## src/rtl/beehive_vr_pkg.sv

```systemverilog
// Shared VR engine types: beehive/Prepare/Commit headers,
// header offsets and the message parser state encoding.
package beehive_vr_pkg;

    localparam int DATA_W     = 512;
    localparam int LOG_W      = DATA_W;
    localparam int DATA_BYTES = DATA_W / 8;
    localparam int PADBYTES_W = $clog2(DATA_BYTES);

    localparam logic [7:0] VR_PREPARE = 8'd4;
    localparam logic [7:0] VR_COMMIT  = 8'd6;

    typedef struct packed {
        logic [7:0]  msg_type;
        logic [31:0] client_id;
        logic [31:0] req_id;
        logic [31:0] msg_len;
    } beehive_hdr;

    typedef struct packed {
        logic [63:0] view;
        logic [63:0] op_num;
        logic [63:0] batch_start;
        logic [63:0] commit_num;
    } prepare_msg_hdr;

    typedef struct packed {
        logic [63:0] view;
        logic [63:0] commit_num;
    } commit_msg_hdr;

    localparam int BEEHIVE_HDR_W     = $bits(beehive_hdr);
    localparam int PREPARE_MSG_HDR_W = $bits(prepare_msg_hdr);
    localparam int COMMIT_MSG_HDR_W  = $bits(commit_msg_hdr);

    localparam int BEEHIVE_HDR_BYTES       = BEEHIVE_HDR_W / 8;
    localparam int PREPARE_TOTAL_HDR_BYTES = BEEHIVE_HDR_BYTES + PREPARE_MSG_HDR_W / 8;
    localparam int COMMIT_TOTAL_HDR_BYTES  = BEEHIVE_HDR_BYTES + COMMIT_MSG_HDR_W / 8;

    typedef enum logic [1:0] {
        IDLE,
        HDR_OUT,
        PAYLOAD,
        DRAIN
    } parser_state;

    function automatic logic [PADBYTES_W-1:0] hdr_offset(input logic [7:0] msg_type);
        if (msg_type == VR_PREPARE)
            return PADBYTES_W'(PREPARE_TOTAL_HDR_BYTES);
        else if (msg_type == VR_COMMIT)
            return PADBYTES_W'(COMMIT_TOTAL_HDR_BYTES);
        else
            return PADBYTES_W'(BEEHIVE_HDR_BYTES);
    endfunction

endpackage

```

## src/rtl/beehive_vr_realign.sv

```systemverilog
// Carry register plus byte shifter: stitches the tail of the previous
// line (from a runtime byte offset) onto the head of the current one.
module beehive_vr_realign
    import beehive_vr_pkg::*;
#(
    parameter int W  = DATA_W,
    parameter int OW = PADBYTES_W
) (
    input  logic          clk,
    input  logic          rst,
    input  logic          start,
    input  logic          load,
    input  logic [OW-1:0] start_offset,
    input  logic [W-1:0]  line,
    output logic [OW-1:0] offset,
    output logic [W-1:0]  carry,
    output logic [W-1:0]  merged
);

    localparam int SW = $clog2(W) + 1;

    logic [SW-1:0] sh_start;
    logic [SW-1:0] sh_cur;

    assign sh_start = SW'({start_offset, 3'b000});
    assign sh_cur   = SW'({offset, 3'b000});

    // carry bytes land at byte 0, current line's head fills the rest
    assign merged = carry | (line >> (SW'(W) - sh_cur));

    // capture the offset at message start, then keep the line tail
    always_ff @(posedge clk) begin
        if (rst) begin
            offset <= '0;
            carry  <= '0;
        end else if (start) begin
            offset <= start_offset;
            carry  <= line << sh_start;
        end else if (load) begin
            carry  <= line << sh_cur;
        end
    end

endmodule

```

## src/rtl/beehive_vr_msg_parser.sv

```systemverilog
// VR message parser: splits headers off line 0 and realigns payload.
// Optional counters: define BEEHIVE_VR_PARSER_STATS_EN.
module beehive_vr_msg_parser
    import beehive_vr_pkg::*;
(
    input  logic                         clk,
    input  logic                         rst,
`ifdef BEEHIVE_VR_PARSER_STATS_EN
    output logic [31:0]                  parser_stat_prepare_cnt,
    output logic [31:0]                  parser_stat_commit_cnt,
    output logic [31:0]                  parser_stat_other_cnt,
    output logic [31:0]                  parser_stat_err_cnt,
`endif
    input  logic                         src_parser_data_val,
    input  logic [DATA_W-1:0]            src_parser_data,
    input  logic                         src_parser_data_last,
    input  logic [PADBYTES_W-1:0]        src_parser_data_padbytes,
    output logic                         parser_src_data_rdy,
    output logic                         parser_dst_hdr_val,
    output logic [BEEHIVE_HDR_W-1:0]     parser_dst_beehive_hdr,
    output logic [PREPARE_MSG_HDR_W-1:0] parser_dst_prepare_hdr,
    output logic [COMMIT_MSG_HDR_W-1:0]  parser_dst_commit_hdr,
    output logic                         parser_dst_hdr_err,
    input  logic                         dst_parser_hdr_rdy,
    output logic                         parser_dst_data_val,
    output logic [DATA_W-1:0]            parser_dst_data,
    output logic                         parser_dst_data_last,
    output logic [PADBYTES_W-1:0]        parser_dst_data_padbytes,
    input  logic                         dst_parser_data_rdy
);

    localparam int PW1 = PADBYTES_W + 1;

    parser_state             state;
    logic                    last0_q;
    logic                    nopay_q;
    logic [PADBYTES_W-1:0]   drain_pad_q;
    logic [PADBYTES_W-1:0]   off_q;
    logic [PADBYTES_W-1:0]   in_off;
    logic [7:0]              in_type;
    logic [PW1-1:0]          in_valid;
    logic [PW1-1:0]          tail_pad;
    logic                    src_fire;
    logic                    hdr_fire;
    logic                    cur_short;
    logic [DATA_W-1:0]       carry;
    logic [DATA_W-1:0]       merged;

    assign in_type  = src_parser_data[DATA_W-1 -: 8];
    assign in_off   = hdr_offset(in_type);
    assign in_valid = PW1'(DATA_BYTES) - {1'b0, src_parser_data_padbytes};
    // the carry fills the front of the last line, so its pad shrinks
    assign tail_pad = {1'b0, src_parser_data_padbytes} + {1'b0, off_q}
                    - PW1'(DATA_BYTES);
    assign cur_short = in_valid <= {1'b0, off_q};

    assign parser_src_data_rdy = !rst &&
        ((state == IDLE) || ((state == PAYLOAD) && dst_parser_data_rdy));
    assign src_fire = src_parser_data_val && parser_src_data_rdy;
    assign hdr_fire = parser_dst_hdr_val && dst_parser_hdr_rdy;

    beehive_vr_realign u_realign (
        .clk          (clk),
        .rst          (rst),
        .start        ((state == IDLE) && src_fire),
        .load         ((state == PAYLOAD) && src_fire),
        .start_offset (in_off),
        .line         (src_parser_data),
        .offset       (off_q),
        .carry        (carry),
        .merged       (merged)
    );

    // payload channel follows the input line, or the carry when draining
    always_comb begin
        parser_dst_data_val      = 1'b0;
        parser_dst_data          = merged;
        parser_dst_data_last     = 1'b0;
        parser_dst_data_padbytes = '0;
        if (state == PAYLOAD) begin
            parser_dst_data_val = src_parser_data_val;
            if (src_parser_data_last && cur_short) begin
                parser_dst_data_last     = 1'b1;
                parser_dst_data_padbytes = tail_pad[PADBYTES_W-1:0];
            end
        end else if (state == DRAIN) begin
            parser_dst_data_val      = 1'b1;
            parser_dst_data          = carry;
            parser_dst_data_last     = 1'b1;
            parser_dst_data_padbytes = drain_pad_q;
        end
    end

    // message FSM with registered header channel
    always_ff @(posedge clk) begin
        if (rst) begin
            state                  <= IDLE;
            parser_dst_hdr_val     <= 1'b0;
            parser_dst_beehive_hdr <= '0;
            parser_dst_prepare_hdr <= '0;
            parser_dst_commit_hdr  <= '0;
            parser_dst_hdr_err     <= 1'b0;
            last0_q                <= 1'b0;
            nopay_q                <= 1'b0;
            drain_pad_q            <= '0;
        end else begin
            unique case (state)
                IDLE: if (src_fire) begin
                    parser_dst_hdr_val     <= 1'b1;
                    parser_dst_beehive_hdr <= src_parser_data[DATA_W-1 -: BEEHIVE_HDR_W];
                    parser_dst_prepare_hdr <= (in_type == VR_PREPARE) ?
                        src_parser_data[DATA_W-1-BEEHIVE_HDR_W -: PREPARE_MSG_HDR_W] : '0;
                    parser_dst_commit_hdr  <= (in_type == VR_COMMIT) ?
                        src_parser_data[DATA_W-1-BEEHIVE_HDR_W -: COMMIT_MSG_HDR_W] : '0;
                    parser_dst_hdr_err     <= src_parser_data_last &&
                                              (in_valid < {1'b0, in_off});
                    last0_q                <= src_parser_data_last;
                    nopay_q                <= in_valid <= {1'b0, in_off};
                    drain_pad_q            <= PADBYTES_W'({1'b0, src_parser_data_padbytes}
                                                        + {1'b0, in_off});
                    state                  <= HDR_OUT;
                end
                HDR_OUT: if (dst_parser_hdr_rdy) begin
                    parser_dst_hdr_val <= 1'b0;
                    if (last0_q)
                        state <= nopay_q ? IDLE : DRAIN;
                    else
                        state <= PAYLOAD;
                end
                PAYLOAD: if (src_fire && src_parser_data_last) begin
                    if (cur_short) begin
                        state <= IDLE;
                    end else begin
                        drain_pad_q <= PADBYTES_W'({1'b0, src_parser_data_padbytes}
                                                  + {1'b0, off_q});
                        state       <= DRAIN;
                    end
                end
                DRAIN: if (dst_parser_data_rdy) state <= IDLE;
                default: state <= IDLE;
            endcase
        end
    end

`ifdef BEEHIVE_VR_PARSER_STATS_EN
    logic [7:0] hdr_type;
    assign hdr_type = parser_dst_beehive_hdr[BEEHIVE_HDR_W-1 -: 8];

    // per-type and error counters, bumped on each header handshake
    always_ff @(posedge clk) begin
        if (rst) begin
            parser_stat_prepare_cnt <= '0;
            parser_stat_commit_cnt  <= '0;
            parser_stat_other_cnt   <= '0;
            parser_stat_err_cnt     <= '0;
        end else if (hdr_fire) begin
            if (hdr_type == VR_PREPARE)
                parser_stat_prepare_cnt <= parser_stat_prepare_cnt + 32'd1;
            else if (hdr_type == VR_COMMIT)
                parser_stat_commit_cnt  <= parser_stat_commit_cnt + 32'd1;
            else
                parser_stat_other_cnt   <= parser_stat_other_cnt + 32'd1;
            if (parser_dst_hdr_err)
                parser_stat_err_cnt     <= parser_stat_err_cnt + 32'd1;
        end
    end
`else
    logic unused_hdr_fire;
    assign unused_hdr_fire = hdr_fire;
`endif

endmodule

```

## config.mk

```make
export PLATFORM = asap7
export DESIGN_NAME = beehive_vr_msg_parser
export DESIGN_NICKNAME = d
export VERILOG_FILES = /design/src/rtl/beehive_vr_pkg.sv /design/src/rtl/beehive_vr_realign.sv /design/src/rtl/beehive_vr_msg_parser.sv
export SDC_FILE = /design/constraint.sdc
export NUM_CORES = 2
export LEC_CHECK = 0
export ABC_AREA = 1
export BUFFER_PORTS_ARGS = -buffer_cell BUFx2_ASAP7_75t_R
export CAP_MARGIN = 10
export CORE_MARGIN = 1.5
export CORE_UTILIZATION = 40
export CORNER = WC
export DETAILED_ROUTE_END_ITERATION = 7
export GPL_TIMING_DRIVEN = 0
export SLEW_MARGIN = 20
export SYNTH_ARGS = -nofsm -noshare
export SYNTH_HDL_FRONTEND = slang
export SYNTH_HIERARCHICAL = 1
export SYNTH_MINIMUM_KEEP_SIZE = 0
export SYNTH_SLANG_ARGS = --single-unit
```

## constraint.sdc

```tcl
# times in ps, capacitances in fF
create_clock -name clk -period 1640 [get_ports clk]
set_input_delay 246 -clock clk [delete_from_list [all_inputs] [get_ports clk]]
set_output_delay 246 -clock clk [all_outputs]
set_load 0.5 [all_outputs]
```

==> results_dict.tcl <==
set metrics [dict create \
    switching_share_pct 62.7 \
    p_clk_share_pct 8.9 \
    hpwl_um 153000 \
    min_period_ps 1518 \
    ys_ff_latch 1018 \
    portBuffers 1516 \
    vias 261000 \
    status "finished, final reports clean" \
    cts_tree "done" \
    syn_to_final_growth_pct 8.10 \
    synth_flop_cell "DFFHQNx1" \
    cp_num_buf_inv 6 \
    cts_sinks 1018 \
    cts_buffers 71 \
    maxSlewViolCount 0 \
    grt_max_degree 23 \
    required_ps 1394 \
    wl_m4_um 42100 \
    cp-start-kind "register" \
    fin_crit_sh_pct 92.6 \
    fmax_mhz 659 \
    via_per_inst 11.5 \
    drive_gt1_share_pct 26.0 \
    setup_viol 0 \
    rows 271 \
    wl_m2_um 38000 \
    worstPathMaxFanout 10 \
    cp_top_family "buffers and inverters" \
    wirelength_um 179000 \
    wl_per_cell_um 7.87 \
    rsz0062_at_grt "false" \
    synthArstFlopShare_pct 0 \
    yosysSeqAreaShare_pct 13.8 \
    ctsHoldBuffers 0 \
    clockBufferDepth 4 \
    die_area_um2 5830 \
    place_ws_ps 85.7 \
    grt_pass1_vias 191000 \
    syn_area_per_cell_um2 0.106 \
    syn-cell-area_um2 2150 \
    drc 0 \
    slowest_delay_ps 144 \
    die_h_um 76.3 \
    cts-htree-levels 3 \
    num-fill-cells 30000 \
    peakVddDrop_uv 1450 \
    comb_power_share_pct 80.2 \
    gp_congestion 1.02 \
    overflow 0 \
    start_util_pct 40.1 \
    p_leak_uw 29.7 \
    cap_violations 0 \
    grtUsageTotal_pct 34.7 \
    m3_length_um 61400 \
    hp-class "register to register" \
    postCtsSetupRepairBufs 0 \
    syn_inst 20300 \
    nets 22400 \
    skew_ps 26.5 \
    tightest_slew_ps 269 \
    p_int_uw 2640 \
    critical_path_arrival_ps 1272 \
    diodes 0 \
    io_pins 1535 \
    seqPwrFrac_pct 10.8 \
    cts_resized 0 \
    worst-r2r-setup-slack_ps 209 \
    yosys_warnings 33 \
    power.density_nw_per_um2 3080 \
    core_area_um2 5360 \
    final_antenna_net_count 0 \
    end_kind "output port" \
    path_clk_slew_ps 24 \
    critPathKind "register to output port" \
    p_sw_uw 4480 \
    clk_latency_ps 180 \
    grt_pass1_wl_um 211000 \
    hold_viol 0 \
    setup_slack_ps 122 \
    die_w_um 76.3 \
    holdWs_ps 102 \
    relSlewSlack_pct 16.0 \
    cts_root_buf "BUFx16f" \
    ys_types 43 \
    path_cells "INVx1, NOR2x2, XOR2x2, INVx1, BUFx3, BUFx2, BUFx3, OAI21x1, NAND2x1, AOI21x1, AOI21x1, OAI21x1, AO21x1, BUFx2" \
    cp_slowest_cell "DFFHQNx1" \
    drt_iter0_drc 8156 \
    firstDrtPassIters 8 \
]
state kept, by name, summed over array words and instances, names as in the netlist:
signal and flops:
u_realign/offset 6, state 2, parser_dst_commit_hdr 128, drain_pad_q 6, nopay_q 1, parser_dst_hdr_val 1, parser_dst_beehive_hdr 104, parser_dst_hdr_err 1
last0_q 1, parser_dst_prepare_hdr 256, u_realign/carry 512
cell usage after synthesis (5+ instances only):
master	instances	area, µm²
BUFx4	111	11.3
XOR2x2	10	1.60
BUFx2	1484	108
NAND3x1	331	53.1
BUFx6f	6	0.875
AOI22x1	72	10.5
FAx1	6	1.22
OAI22x1	12	1.75
BUFx3	312	27.3
BUFx4f	8	0.933
OR4x1	15	1.53
INVx2	8	0.467
AND2x2	1305	114
NOR3x1	80	12.8
OAI21x1	3225	376
BUFx5	74	8.63
NAND2x2	5	0.729
OR3x1	127	11.1
INVx1	1566	68.5
AOI21x1	3771	440
AND3x1	591	51.7
NOR2x1	1432	125
NAND2x1	2167	190
AO22x1	12	1.57
AO21x1	1766	154
DFFHQNx1	1018	297
OR2x2	91	7.96
OA211x2	136	15.9
NOR2x2	6	0.875
AND4x1	13	1.33
AOI211x1	12	2.10
OA21x2	497	50.7
stage by stage:
| step | power (µW) | TNS (ps) | utilization [%] | area, µm² | std cells |
|---|---|---|---|---|---|
| 5_1_grt | 6840 | 0 | 43.4 | 2320 | 22700 |
| 4_1_cts | 6610 | 0 | 43.4 | 2320 | 22700 |
| 2_1_floorplan | 4040 | 0 | - | 2150 | 20300 |
| 3_5_place_dp | 6000 | 0 | 42.6 | 2290 | 22600 |
| 3_3_place_gp | 5990 | -18.0 | 42.6 | 2280 | 22600 |
| 6_report | 7150 | 0 | 43.4 | 2320 | 22700 |
power by group through the flow:
stage | registers, µW | logic (µW) | clock network [µW]
final | 774 | 5740 | 639
after global routing | 777 | 5420 | 647
after detailed placement | 794 | 5210 | 0
after global placement | 794 | 5200 | 0
after floorplan | 790 | 3250 | 0
after CTS | 774 | 5210 | 628
cell families after synthesis:
group | after synthesis | synth area share, %
compound gates | 9505 | 49.0
simple gates | 6167 | 26.5
buf+inv | 3571 | 10.5
flops | 1018 | 13.8
xor+xnor | 11 | 0.0820
fa+ha+maj | 6 | 0.0570
other cells | 2 | 0.00407
cells in the final DEF (no fill, tap or decap), drive strengths merged:
cell type,netlist,final
AOI22,72,72
OA21,497,497
AND2,1306,1306
AND3,591,591
AOI21,3771,3771
TIEHI,1,3
FA,6,6
XOR2,10,10
OR4,15,15
AO22,12,12
OAI22,12,12
NAND2,2172,2172
NAND3,332,332
AND5,1,1
OR3,127,127
CKINVDC,0,5
TIELO,1,1
OR2,92,92
OA211,136,136
XNOR2,1,1
NOR2,1438,1438
OAI21,3225,3225
NOR3,80,80
AND4,13,13
AOI211,12,12
AOI221,1,1
INV,1576,1591
BUF,1995,3619
DFFHQN,1018,1018
AO21,1766,1766
AO221,1,1
routing by layer:
layer	vias up	global-route usage, %	share of wire, %
M7	-	4.95	1.8
M6	737	12.0	5.0
M3	40400	52.0	34
M4	14400	35.5	24
M5	4174	27.4	14
M1	71400	-	-
M2	130000	51.6	21
path summary, 6_finish.rpt:
| kind | endpoint | from | cells past startpoint |
|---|---|---|---|
| min reg2reg | drain_pad_q[2]$_SDFFE_PP0P_ | drain_pad_q[2]$_SDFFE_PP0P_ | 3 |
| max | parser_dst_data[250] | u_realign/offset[2]$_SDFFE_PP0P_ | 14 |
| min | drain_pad_q[2]$_SDFFE_PP0P_ | drain_pad_q[2]$_SDFFE_PP0P_ | 3 |
| max reg2reg | u_realign/carry[508]$_SDFFE_PP0P_ | state[1]$_SDFFE_PP0P_ | 20 |
layout make-up:
cell class	count	area, µm²	area share (%)
Buffer	1995	157	6.76
Clock buffer	103	35.8	1.54
Clock inverter	20	3.28	0.141
Inverter	1576	69.1	2.97
Multi-Input combinational cell	15700	1630	70.0
Sequential cell	1018	297	12.8
Tap cell	815	23.8	1.02
Tie cell	4	0.175	0.00753
Timing Repair Buffer	1521	111	4.78
worst register-to-register path: stages, from the launching register on:
cell and delay [ps]:
DFFHQNx1 79, BUFx4f 43, NAND2x1 21, INVx1 20, AND3x1 44, BUFx2 59, BUFx2 76, BUFx2 74
BUFx3 63, NOR2x1 59, BUFx2 77, NOR2x1 138, BUFx2 130, BUFx2 129, NOR2x1 85, OAI21x1 34
AOI21x1 27, OAI21x1 47, AOI21x1 54, NAND2x1 108, AOI21x1 44
Power figures use the tool's default switching activity.
